===== config.mk =====
export PLATFORM = asap7
export DESIGN_NAME = sap2_loader
export DESIGN_NICKNAME = d
export VERILOG_FILES = /design/src/rtl/sap2_pkg.sv /design/src/rtl/sap2_cycle_cnt.sv /design/src/rtl/sap2_loader.sv
export SDC_FILE = /design/constraint.sdc
export NUM_CORES = 1
export LEC_CHECK = 0
export BUFFER_PORTS_ARGS = -buffer_cell BUFx2_ASAP7_75t_R
export CAP_MARGIN = 20
export CORE_UTILIZATION = 54
export CORNER = BC
export CTS_BUF_LIST = BUFx8_ASAP7_75t_R
export CTS_CLUSTER_DIAMETER = 30
export CTS_CLUSTER_SIZE = 8
export DETAILED_ROUTE_END_ITERATION = 8
export GPL_ROUTABILITY_DRIVEN = 1
export PLACE_DENSITY = 0.92
export SLEW_MARGIN = 20
export SYNTH_ARGS = -nofsm -noshare
export SYNTH_HDL_FRONTEND = slang
export SYNTH_HIERARCHICAL = 1
export SYNTH_MINIMUM_KEEP_SIZE = 0
export SYNTH_SLANG_ARGS = --single-unit

===== constraint.sdc =====
# times in ps, capacitances in fF
create_clock -name clk -period 215 [get_ports clk]
set_input_delay 21.5 -clock clk [delete_from_list [all_inputs] [get_ports clk]]
set_output_delay 21.5 -clock clk [all_outputs]
set_load 3 [all_outputs]

===== src/rtl/sap2_pkg.sv =====
// sap2_pkg
// Shared definitions for the SAP-2 mini CPU and its program loader:
// default port widths, the loader state encoding and a width helper
// used to size the cycle counter.
package sap2_pkg;

    // Default widths of the CPU programming port (address / data word).
    localparam int SAP2_AW = 8;
    localparam int SAP2_DW = 12;

    // Loader sequencing states.
    typedef enum logic [2:0] {
        ST_IDLE    = 3'd0,
        ST_PRECLR  = 3'd1,
        ST_LOAD    = 3'd2,
        ST_POSTCLR = 3'd3,
        ST_RUN     = 3'd4
    } loader_state_t;

    // Smallest width (at least 1) able to hold the value max_val.
    function automatic int cnt_width(input int max_val);
        int w;
        w = 1;
        while ((1 << w) <= max_val) begin
            w = w + 1;
        end
        return w;
    endfunction

endpackage


===== src/rtl/sap2_cycle_cnt.sv =====
// sap2_cycle_cnt
// Loadable down-counter with a zero flag. Times both the per-word hold
// of the programming port and the CPU clear pulses.
// Ports:
//   clk      - clock, rising edge
//   clr      - asynchronous active-high reset (count returns to 0)
//   load     - load load_val this cycle (has priority over dec)
//   load_val - value to load
//   dec      - decrement this cycle; the count stops at 0
//   cnt      - current count
//   zero     - count is 0
module sap2_cycle_cnt #(
    parameter int W = 2
) (
    input  logic         clk,
    input  logic         clr,
    input  logic         load,
    input  logic [W-1:0] load_val,
    input  logic         dec,
    output logic [W-1:0] cnt,
    output logic         zero
);

    logic [W-1:0] cnt_reg;

    always_ff @(posedge clk or posedge clr) begin
        if (clr) begin
            cnt_reg <= '0;
        end else if (load) begin
            cnt_reg <= load_val;
        end else if (dec && (cnt_reg != '0)) begin
            cnt_reg <= cnt_reg - W'(1);
        end
    end

    assign cnt  = cnt_reg;
    assign zero = (cnt_reg == '0);

endmodule


===== src/rtl/sap2_loader.sv =====
// sap2_loader
// Program loader and run sequencer for the SAP-2 mini CPU programming
// port. Host words arrive over valid/ready and are written to consecutive
// CPU addresses from 0; the CPU is cleared before and after programming
// and then released to run.
// Ports:
//   clk, clr            - clock / asynchronous active-high reset
//   start               - one-cycle request to begin a load (IDLE or RUN)
//   in_valid/in_data/in_last/in_ready - host word stream
//   prog_o, a_o, d_o, cpu_clr_o       - CPU programming port
//   busy                - PRECLR, LOAD or POSTCLR
//   running             - CPU released to execute
//   ovf                 - sticky: program ran past the last address
//   words_loaded        - words accepted in the current / last load
// All outputs come straight from registers.
module sap2_loader
    import sap2_pkg::*;
#(
    parameter int AW          = SAP2_AW,
    parameter int DW          = SAP2_DW,
    parameter int WORD_CYCLES = 2,
    parameter int CLR_CYCLES  = 2
) (
    input  logic          clk,
    input  logic          clr,
    input  logic          start,
    input  logic          in_valid,
    input  logic [DW-1:0] in_data,
    input  logic          in_last,
    output logic          in_ready,
    output logic          prog_o,
    output logic [AW-1:0] a_o,
    output logic [DW-1:0] d_o,
    output logic          cpu_clr_o,
    output logic          busy,
    output logic          running,
    output logic          ovf,
    output logic [AW:0]   words_loaded
);

    localparam int CNT_MAX = ((WORD_CYCLES > CLR_CYCLES) ? WORD_CYCLES : CLR_CYCLES) - 1;
    localparam int CW      = cnt_width(CNT_MAX);
    localparam logic [AW:0] WORDS_MAX = {1'b1, {AW{1'b0}}};

    loader_state_t state_reg, state_next;
    logic [AW-1:0] a_reg, a_next;
    logic [DW-1:0] d_reg, d_next;
    logic [AW:0]   words_reg, words_next;
    logic          ovf_reg, ovf_next;
    logic          done_reg, done_next;   // last word taken, leave LOAD after its hold
    logic          in_ready_reg, prog_reg, cpu_clr_reg, busy_reg, running_reg;

    logic          cnt_load, cnt_dec, cnt_zero, cnt_zero_next;
    logic [CW-1:0] cnt_val, cnt;
    logic          accept, at_top_addr;

    sap2_cycle_cnt #(.W(CW)) u_cnt (
        .clk      (clk),
        .clr      (clr),
        .load     (cnt_load),
        .load_val (cnt_val),
        .dec      (cnt_dec),
        .cnt      (cnt),
        .zero     (cnt_zero)
    );

    assign accept      = (state_reg == ST_LOAD) && in_valid && in_ready_reg;
    assign at_top_addr = (words_reg[AW-1:0] == {AW{1'b1}});

    always_comb begin
        state_next = state_reg;
        a_next     = a_reg;
        d_next     = d_reg;
        words_next = words_reg;
        ovf_next   = ovf_reg;
        done_next  = done_reg;
        cnt_load   = 1'b0;
        cnt_val    = '0;
        cnt_dec    = 1'b0;
        case (state_reg)
            ST_IDLE, ST_RUN: begin
                if (start) begin
                    state_next = ST_PRECLR;
                    a_next     = '0;
                    d_next     = '0;
                    words_next = '0;
                    ovf_next   = 1'b0;
                    done_next  = 1'b0;
                    cnt_load   = 1'b1;
                    cnt_val    = CW'(CLR_CYCLES - 1);
                end
            end
            ST_PRECLR: begin
                if (cnt_zero) begin
                    state_next = ST_LOAD;
                end else begin
                    cnt_dec = 1'b1;
                end
            end
            ST_LOAD: begin
                if (accept) begin
                    a_next   = words_reg[AW-1:0];
                    d_next   = in_data;
                    cnt_load = 1'b1;
                    cnt_val  = CW'(WORD_CYCLES - 1);
                    if (words_reg != WORDS_MAX) begin
                        words_next = words_reg + {{AW{1'b0}}, 1'b1};
                    end
                    if (in_last || at_top_addr) begin
                        done_next = 1'b1;
                    end
                    if (at_top_addr && !in_last) begin
                        ovf_next = 1'b1;
                    end
                end else if (done_reg && cnt_zero) begin
                    state_next = ST_POSTCLR;
                    cnt_load   = 1'b1;
                    cnt_val    = CW'(CLR_CYCLES - 1);
                end else begin
                    cnt_dec = 1'b1;
                end
            end
            ST_POSTCLR: begin
                if (cnt_zero) begin
                    state_next = ST_RUN;
                end else begin
                    cnt_dec = 1'b1;
                end
            end
            default: begin
                state_next = ST_IDLE;
            end
        endcase
    end

    // Counter value one edge ahead, so in_ready can itself be a register
    // and no path runs from in_valid to in_ready.
    always_comb begin
        if (cnt_load) begin
            cnt_zero_next = (cnt_val == '0);
        end else if (cnt_dec) begin
            cnt_zero_next = (cnt <= CW'(1));
        end else begin
            cnt_zero_next = cnt_zero;
        end
    end

    always_ff @(posedge clk or posedge clr) begin
        if (clr) begin
            state_reg    <= ST_IDLE;
            a_reg        <= '0;
            d_reg        <= '0;
            words_reg    <= '0;
            ovf_reg      <= 1'b0;
            done_reg     <= 1'b0;
            in_ready_reg <= 1'b0;
            prog_reg     <= 1'b0;
            cpu_clr_reg  <= 1'b0;
            busy_reg     <= 1'b0;
            running_reg  <= 1'b0;
        end else begin
            state_reg    <= state_next;
            a_reg        <= a_next;
            d_reg        <= d_next;
            words_reg    <= words_next;
            ovf_reg      <= ovf_next;
            done_reg     <= done_next;
            in_ready_reg <= (state_next == ST_LOAD) && cnt_zero_next && !done_next;
            prog_reg     <= (state_next == ST_LOAD);
            cpu_clr_reg  <= (state_next == ST_PRECLR) || (state_next == ST_POSTCLR);
            busy_reg     <= (state_next == ST_PRECLR) || (state_next == ST_LOAD) ||
                            (state_next == ST_POSTCLR);
            running_reg  <= (state_next == ST_RUN);
        end
    end

    assign in_ready     = in_ready_reg;
    assign prog_o       = prog_reg;
    assign a_o          = a_reg;
    assign d_o          = d_reg;
    assign cpu_clr_o    = cpu_clr_reg;
    assign busy         = busy_reg;
    assign running      = running_reg;
    assign ovf          = ovf_reg;
    assign words_loaded = words_reg;

endmodule


==> qor.yml, run 1 <==
clocking:
  clk_latency_ps: 36
  postCtsSetupRepairBufs: 0
  htree_levels: 2
  clock-sinks: 38
  cts-buffers-inserted: 5
  cts_tree: "built"
  clockRootBuffer: "BUFx8"
  path_clk_slew_ps: 11
  clockBufferDepth: 2
timing:
  finalSetupTns_ps: 0
  finClkSkew_ps: 2.026
  setup_viol: 0
  tightestPinTransition_ps: 125.7
  max_clock_freq_mhz: 5099
  max_slew_margin_pct: 60.72
  rsz0062_at_grt: "no"
  slew_violations: 0
  layout_worst_path_cycle_share_pct: 91.22
  period_minus_slack_ps: 196.1
  finalHoldViolations: 0
layout:
  layout_common_cells: "BUFx2 (53), INVx1 (43), DFFASRHQNx1 (38), TIEHIx1 (38), AO21x1 (25)"
  final_common_cell: "BUFx2"
  fin_nets: 319
  fillers: 275
  drive_gt1_share_pct: 32.12
  fin_area_um2: 36.42
  area_growth_pct: 31.75
  largest_reg_flops: 12
  diodes: 0
grt:
  grt-ovfl-total: 0
  grt_pass1_vias: 2091
  grt_pass1_wl_um: 947
  grt_start_max_net_pins: 20
  grt_util_all_layers_pct: 8.855
worst_setup_path:
  r2r_start: "words_loaded[1]"
  critical_path_class: "reg2reg"
  timing.reg2reg.setup_slack_ps: 19
  critPathLaunchType: "flip-flop"
  startpoint: "words_loaded[1]"
  cp_max_fo: 9
  worstPathRequired_ps: 237
  cp-end-kind: "flip-flop"
  arrival_ps: 218
outcome:
  status: "finished clean"
drt:
  dr.pass1.iters: 4
  viasPerCell: 6.220
  drc_errors: 0
  wirelength_um: 574
  vias: 2202
  wl_per_cell_um: 1.621
  drtIter0Drc: 51
  ant_nets: 0
placed_design:
  hpwlAfterDp_um: 444.2
  globalplace.congestion: 0.5070
  io_buffers: 51
  place_area_um2: 35.15
flow_run:
  cap_violations: 0
yosys:
  synth.avg_cell_area_um2: 0.1396
  netlist_area_um2: 27.64
  ys.warnings.count: 33
  postSynthCellCount: 198
hold_path:
  holdCritStartpoint: "in_data[8]"
  hold_class: "in2reg"
floorplan:
  die_area_um2: 83.80
  rows: 26
  die_x_um: 9.154
  start_util_pct: 55.24
  fp.dieH_um: 9.154
  io_pins: 52
  coreArea_um2: 50.04
pwr:
  irDropWorstVdd_uv: 7445
  p_leak_uw: 0.01832
  powerDensity_mw_per_mm2: 33640
-- what timing repair did --
item | in CTS | in global routing
hold buffers | 2 | 0
endpoints found under the hold margin | 1 | 0
gates resized for setup | 0 | 0
-- metrics by stage --
stage / hold slack (ps) / total power, uW / util (%) / instances / setup WS [ps]
6_report: 6.108 / 1225 / 72.79 / 354 / 18.88
5_1_grt: 5.043 / 1266 / 72.79 / 354 / 14.36
4_1_cts: 5.809 / 1227 / 72.79 / 354 / 20.33
3_5_place_dp: 21.29 / 1008 / 70.25 / 345 / 23.35
3_3_place_gp: 20.63 / 998.8 / 70.25 / 345 / 26.21
2_1_floorplan: 7.399 / 864.9 / - / 234 / 8.108
-- worst max-delay path, cell delays in order, from the launching register on --
cell	delay [ps]
DFFASRHQNx1	45
AND4x1	24
AND5x1	34
AO221x1	40
OR3x1	18
AND3x2	20
-- final timing paths --
path / endpoint / cells after the start
max: words_loaded[6] / 5
min: d_o[8] / 3
max reg2reg: words_loaded[6] / 5
min reg2reg: a_o[7] / 1
max in group asynchronous: d_o[1] / 4
min in group asynchronous: u_cnt/cnt / 4
-- cell type report --
cell class                 count  area, um^2  area share [%]
sequential                    38       14.41           39.55
multi-input combinational    105       10.34           28.38
timing repair buffer          69       5.322           14.61
inverter                      45       2.056           5.645
tie                           38       1.662           4.564
tap                           52       1.516           4.163
clock buffer                   6       1.050           2.882
clock inverter                 1     0.07290          0.2002
-- layer usage --
layer | track usage (%) | wire (um) | vias up
M1 | - | - | 823
M2 | 17.24 | 174 | 1153
M3 | 18.65 | 298 | 190
M4 | 3.305 | 69 | 36
M5 | 3.954 | 31 | 0
M6 | 0 | 0 | 0
M7 | 0 | 0 | -
-- power breakdown --
group / switching [uW] / leakage (uW) / internal [uW] / total (uW)
Clock: 89.6 / 0.000962 / 128 / 218
Combinational: 369 / 0.0134 / 263 / 633
Sequential: 46.3 / 0.00397 / 329 / 375
Power figures use the tool's default switching activity.
==> run 2, diff against run 1 <==
--- a/config.mk
+++ b/config.mk
@@ -15,6 +15,7 @@
 export DETAILED_ROUTE_END_ITERATION = 8
 export GPL_ROUTABILITY_DRIVEN = 1
 export PLACE_DENSITY = 0.92
+export RECOVER_POWER = 25
 export SLEW_MARGIN = 20
 export SYNTH_ARGS = -nofsm -noshare
 export SYNTH_HDL_FRONTEND = slang
==> run 2 against run 1 <==
Compared with the run above:
- core utilization down 0.15 points
- final area shrank 0.20%
- die area unchanged
- sequential power hardly changed
- maximum frequency barely moved
- highest routed layer unchanged
- clock skew hardly changed
- combinational power barely moved
- first-iteration DRC count unchanged
- critical path depth did not move
- critical path type unchanged
==> qor.yml, run 2 (synthesis gave the netlist of run 1 again) <==
clocking:
  cts-buffers-inserted: 5
  cts_tree: "built"
  clockRootBuffer: "BUFx8"
  clockBufferDepth: 2
  clock-sinks: 38
  cts.repair.resized: 0
  path_clk_slew_ps: 11
  htree_levels: 2
  clk_latency_ps: 36
worst_setup_path:
  cp-end-kind: "flip-flop"
  cp_max_fo: 9
  critical_path_class: "reg2reg"
  arrival_ps: 218
  critPathLaunchType: "flip-flop"
  worstPathRequired_ps: 237
  worst_r2r_path_depth: 5
outcome:
  status: "finished clean"
timing:
  max_clock_freq_mhz: 5102
  finalHoldViolations: 0
  period_minus_slack_ps: 196.0
  finalSetupTns_ps: 0
  rsz0062_at_grt: "no"
  finClkSkew_ps: 2.026
  max_slew_margin_pct: 62.10
  layout_worst_path_cycle_share_pct: 91.16
  tightestPinTransition_ps: 121.3
  setup_viol: 0
  slew_violations: 0
flow_run:
  cap_violations: 0
floorplan:
  die_x_um: 9.154
  fp.dieH_um: 9.154
  rows: 26
  coreArea_um2: 50.04
  io_pins: 52
  die_area_um2: 83.80
  start_util_pct: 55.24
drt:
  drc_errors: 0
  wl_per_cell_um: 1.621
  dr_wl_m3_um: 299
  m4_wirelength_um: 67
  ant_nets: 0
  viasPerCell: 6.206
  drtIter0Drc: 51
  dr.pass1.iters: 4
  wirelength_um: 574
  vias: 2197
  wl_m2_um: 175
placed_design:
  dp.cells: 345
  io_buffers: 51
  hpwlAfterDp_um: 444.2
  globalplace.congestion: 0.5070
grt:
  grt_pass1_vias: 2091
  grt_start_max_net_pins: 20
  grt-ovfl-total: 0
  grt_pass1_wl_um: 947
  grt_util_all_layers_pct: 8.855
pwr:
  power_uw: 1225
  powerDensity_mw_per_mm2: 33700
  p_leak_uw: 0.01823
  irDropWorstVdd_uv: 7445
layout:
  layout_common_cells: "BUFx2 (54), INVx1 (43), DFFASRHQNx1 (38), TIEHIx1 (38), AO21x1 (25)"
  fin_nets: 319
  fin_cells: 354
  area_growth_pct: 31.49
  largest_reg_flops: 12
  drive_gt1_share_pct: 32.12
  diodes: 0
  final_common_cell: "BUFx2"
hold_path:
  min_delay_path_depth: 3
  hold_class: "in2reg"
-- run 2: cell count changes in the layout (fill, tap and decap cells not counted) --
cell and change:
BUFx2 +1, BUFx6f -1
-- run 2: report_power, final --
part | internal (uW) | total (uW) | leakage, uW | switching, uW
registers | 329 | 375 | 0.00397 | 46.4
logic | 262 | 632 | 0.0133 | 370
clock network | 128 | 218 | 0.000962 | 89.6
total | 719 | 1230 | 0.0182 | 506
-- run 2: final cells by class --
cell class,instances,area [um^2]
clock buffer,6,1.050
clock inverter,1,0.07290
fill,276,13.69
inverter,45,2.056
multi-input combinational,105,10.34
sequential,38,14.41
tap,52,1.516
tie,38,1.662
timing repair buffer,69,5.249
-- run 2: critical path, cell delays in order, from the launching register on --
cell and delay [ps]:
DFFASRHQNx1 45, AND4x1 24, AND5x1 34, AO221x1 40
OR3x1 18, AND3x2 20
-- run 2: path summary, 6_finish.rpt --
kind	startpoint	endpoint	slack, ps
worst min register to register	a_o[7]	a_o[7]	39
worst max-delay path	words_loaded[1]	words_loaded[6]	19
max in group asynchronous	clr	d_o[1]	117
worst max register to register	words_loaded[1]	words_loaded[6]	19
min in group asynchronous	clr	u_cnt/cnt	7
worst min-delay path	in_data[8]	d_o[8]	6
-- run 2: stage by stage --
step                util (%)  area (um^2)  setup WS [ps]  hold slack [ps]
floorplan                  -        29.22          8.108            7.399
global placement       70.25        35.15          26.21            20.63
detailed placement     70.25        35.15          23.35            21.29
CTS                    72.79        36.42          20.33            5.809
global route           72.64        36.35          14.36            5.043
finish                 72.64        36.35          19.00            6.108
-- run 2: timing repair --
action / 4_1_cts / 5_1_grt
setup buffers: 0 / 0
hold buffers: 2 / 0
endpoints found under the hold margin: 1 / 0
-- run 2: routing by layer --
metal | GRT usage, % | up-vias | share of wire [%]
M1 | - | 823 | -
M2 | 17.24 | 1149 | 30
M3 | 18.65 | 189 | 52
M4 | 3.305 | 36 | 12
M5 | 3.954 | 0 | 5.4
M6 | 0 | 0 | 0
M7 | 0 | - | 0
==> run 3, diff against run 2 <==
--- a/config.mk
+++ b/config.mk
@@ -5,6 +5,7 @@
 export SDC_FILE = /design/constraint.sdc
 export NUM_CORES = 1
 export LEC_CHECK = 0
+export ABC_AREA = 1
 export BUFFER_PORTS_ARGS = -buffer_cell BUFx2_ASAP7_75t_R
 export CAP_MARGIN = 20
 export CORE_UTILIZATION = 54
@@ -14,7 +15,8 @@
 export CTS_CLUSTER_SIZE = 8
 export DETAILED_ROUTE_END_ITERATION = 8
 export GPL_ROUTABILITY_DRIVEN = 1
-export PLACE_DENSITY = 0.92
+export HOLD_SLACK_MARGIN = 5.0
+export PLACE_DENSITY = 0.91
 export RECOVER_POWER = 25
 export SLEW_MARGIN = 20
 export SYNTH_ARGS = -nofsm -noshare
==> run 3 against run 2 <==
Compared with the run above:
- wire length shrank 1.6%
- count of clock-buffer cells in the layout unchanged
- clock skew fell by 0.31 ps
- critical path depth grew 2
- sequential share of layout area is 2.5 points lower
- die area rose by 8.6%
- global-route usage is 0.56 points lower
- final area increased by 6.7%
- setup slack worse by 9.1 ps
- critical path type unchanged
==> qor.yml, run 3 <==
yosys:
  netlist_area_um2: 30.69
  yosysMostFrequentCell: "INVx1"
  seq_area_frac_synth_pct: 46.94
  postSynthCellCount: 231
  synth_xor_area_share_pct: 1.045
  synth_ff_type: "DFFASRHQNx1"
  synth_top_area_cell: "DFFASRHQNx1"
  synth_cell_types: 24
  synthTopCellsByArea: "DFFASRHQNx1 (47%), INVx1 (7.1%), AO21x1 (6.8%), AND3x1 (6.6%), NAND2x1 (6.3%)"
  async_reset_ff_share_pct: 100.0
  synth-simple-area-share_pct: 25.46
  synth_compound_area_share_pct: 15.82
  synth_top_area_share_pct: 46.94
  synth_comb_area_leader: "simple AND/OR/NAND/NOR gates"
  ys_ff_latch: 38
  synth_common_cells: "INVx1 (50), DFFASRHQNx1 (38), AO21x1 (24), AND3x1 (23), NAND2x1 (22)"
  ys.warnings.count: 33
  synth_fa_ha_area_share_pct: 0
  synth.avg_cell_area_um2: 0.1329
drt:
  wl_per_cell_um: 1.487
  vias: 2270
  drc_errors: 0
  dr.pass1.iters: 3
  viasPerCell: 5.974
  ant_nets: 0
  drtIter0Drc: 58
  wirelength_um: 565
timing:
  worst_hold_slack_ps: 6.422
  period_minus_slack_ps: 205.1
  layout_worst_path_cycle_share_pct: 95.39
  slew_violations: 0
  tightestPinTransition_ps: 122.8
  max_slew_margin_pct: 61.61
  finalSetupTns_ps: 0
  setup_viol: 0
  rsz0062_at_grt: "no"
  finClkSkew_ps: 1.717
  max_clock_freq_mhz: 4876
  finalHoldViolations: 0
placed_design:
  place_area_um2: 37.51
  io_buffers: 51
  hpwlAfterDp_um: 437.2
  globalplace.congestion: 0.5280
floorplan:
  start_util_pct: 56.09
  rows: 27
  die_area_um2: 90.97
  coreArea_um2: 54.72
  fp.dieH_um: 9.538
  io_pins: 52
  die_x_um: 9.538
pwr:
  irDropWorstVdd_uv: 7613
  internal-power_uw: 661.7
  powerDensity_mw_per_mm2: 30640
  power_frac_comb_pct: 50.5
  p_leak_uw: 0.01879
  switching_power_uw: 526.1
  swShare_pct: 44.29
  seqPwrFrac_pct: 31.7
  p_clk_share_pct: 17.8
worst_setup_path:
  worst_r2r_path_depth: 7
  arrival_ps: 236
  cp_max_fo: 21
  critPathLaunchType: "flip-flop"
  critical_path_class: "reg2reg"
  cp-end-kind: "flip-flop"
  worstPathRequired_ps: 246
layout:
  diodes: 0
  final_common_cell: "BUFx2"
  seq_area_um2: 14.41
  layout_common_cells: "BUFx2 (55), INVx1 (50), DFFASRHQNx1 (38), TIEHIx1 (38), AO21x1 (24)"
  fin_nets: 344
  drive_gt1_share_pct: 25.46
  area_growth_pct: 26.32
  multi_input_area_um2: 12.99
  fin_area_um2: 38.77
  final_util_pct: 70.85
  fillers: 289
  largest_reg_flops: 12
clocking:
  path_clk_slew_ps: 11
  clockBufferDepth: 2
  clockRootBuffer: "BUFx8"
  cts-buffers-inserted: 5
  clk_latency_ps: 36
  htree_levels: 2
  clock-sinks: 38
  cts_tree: "built"
  cts.repair.resized: 0
grt:
  grt_util_all_layers_pct: 8.299
  grt_pass1_vias: 2205
  grt_pass1_wl_um: 945
  grt_start_max_net_pins: 38
  grt-ovfl-total: 0
outcome:
  status: "finished clean"
flow_run:
  cap_violations: 0
hold_path:
  hold_class: "in2async"
run 3: stage by stage:
| stage | setup slack (ps) | cells | power (uW) |
|---|---|---|---|
| finish | 9.921 | 380 | 1188 |
| global route | 1.582 | 380 | 1229 |
| CTS | 9.890 | 380 | 1190 |
| detailed placement | 12.74 | 371 | 977.9 |
| global placement | 15.93 | 371 | 968.6 |
| floorplan | 22.79 | 267 | 849.0 |
run 3: logic make-up after synthesis:
family	after synthesis
AOI/OAI and AO/OA	48
and+or+nand+nor	79
other	2
xor gates and xnor gates	2
buffers and inverters	62
DFF	38
run 3: path summary, 6_finish.rpt:
path / startpoint / end / slack (ps)
hold reg to reg: ovf / ovf / 40
min in group clk: in_data[8] / d_o[8] / 8
hold / removal: clr / u_cnt/cnt / 6
setup / recovery: state_reg[0] / words_loaded[7] / 10
setup reg to reg: state_reg[0] / words_loaded[7] / 10
max in group asynchronous: clr / a_o[4] / 152
run 3: per-layer routing:
layer | GRT usage [%] | vias up | routed length [um]
M3 | 16.44 | 148 | 279
M4 | 2.894 | 42 | 59
M7 | 0 | - | 0
M6 | 0 | 0 | 0
M5 | 4.511 | 0 | 34
M1 | - | 862 | -
M2 | 17.01 | 1218 | 192
run 3: final cells by class:
type                    instances  share of cell area, %
repair buffers                 62                  12.07
well taps                      54                  4.062
clock buffers                   6                  2.708
tie cells                      38                  4.287
inverters                      53                  6.205
flip-flops and latches         38                  37.16
multi-input cells             129                  33.51
run 3: critical path, stage by stage, from the launching register on:
cell and delay (ps):
DFFASRHQNx1 62, NAND3x1 39, OAI21x1 26, INVx1 11, BUFx3 26, NOR2x1 15
AOI21x1 11, NOR2x1 8
run 3: timing repair:
action,CTS,global route
setup endpoints to repair,0,0
hold endpoints to repair,2,0
setup buffers,0,0
hold buffers,3,0
run 3: power groups by stage:
stage / clock network (uW) / logic [uW] / registers [uW]
finish: 212 / 600 / 376
global route: 221 / 626 / 381
CTS: 213 / 601 / 376
detailed placement: 0 / 597 / 381
global placement: 0 / 590 / 379
floorplan: 0 / 481 / 368
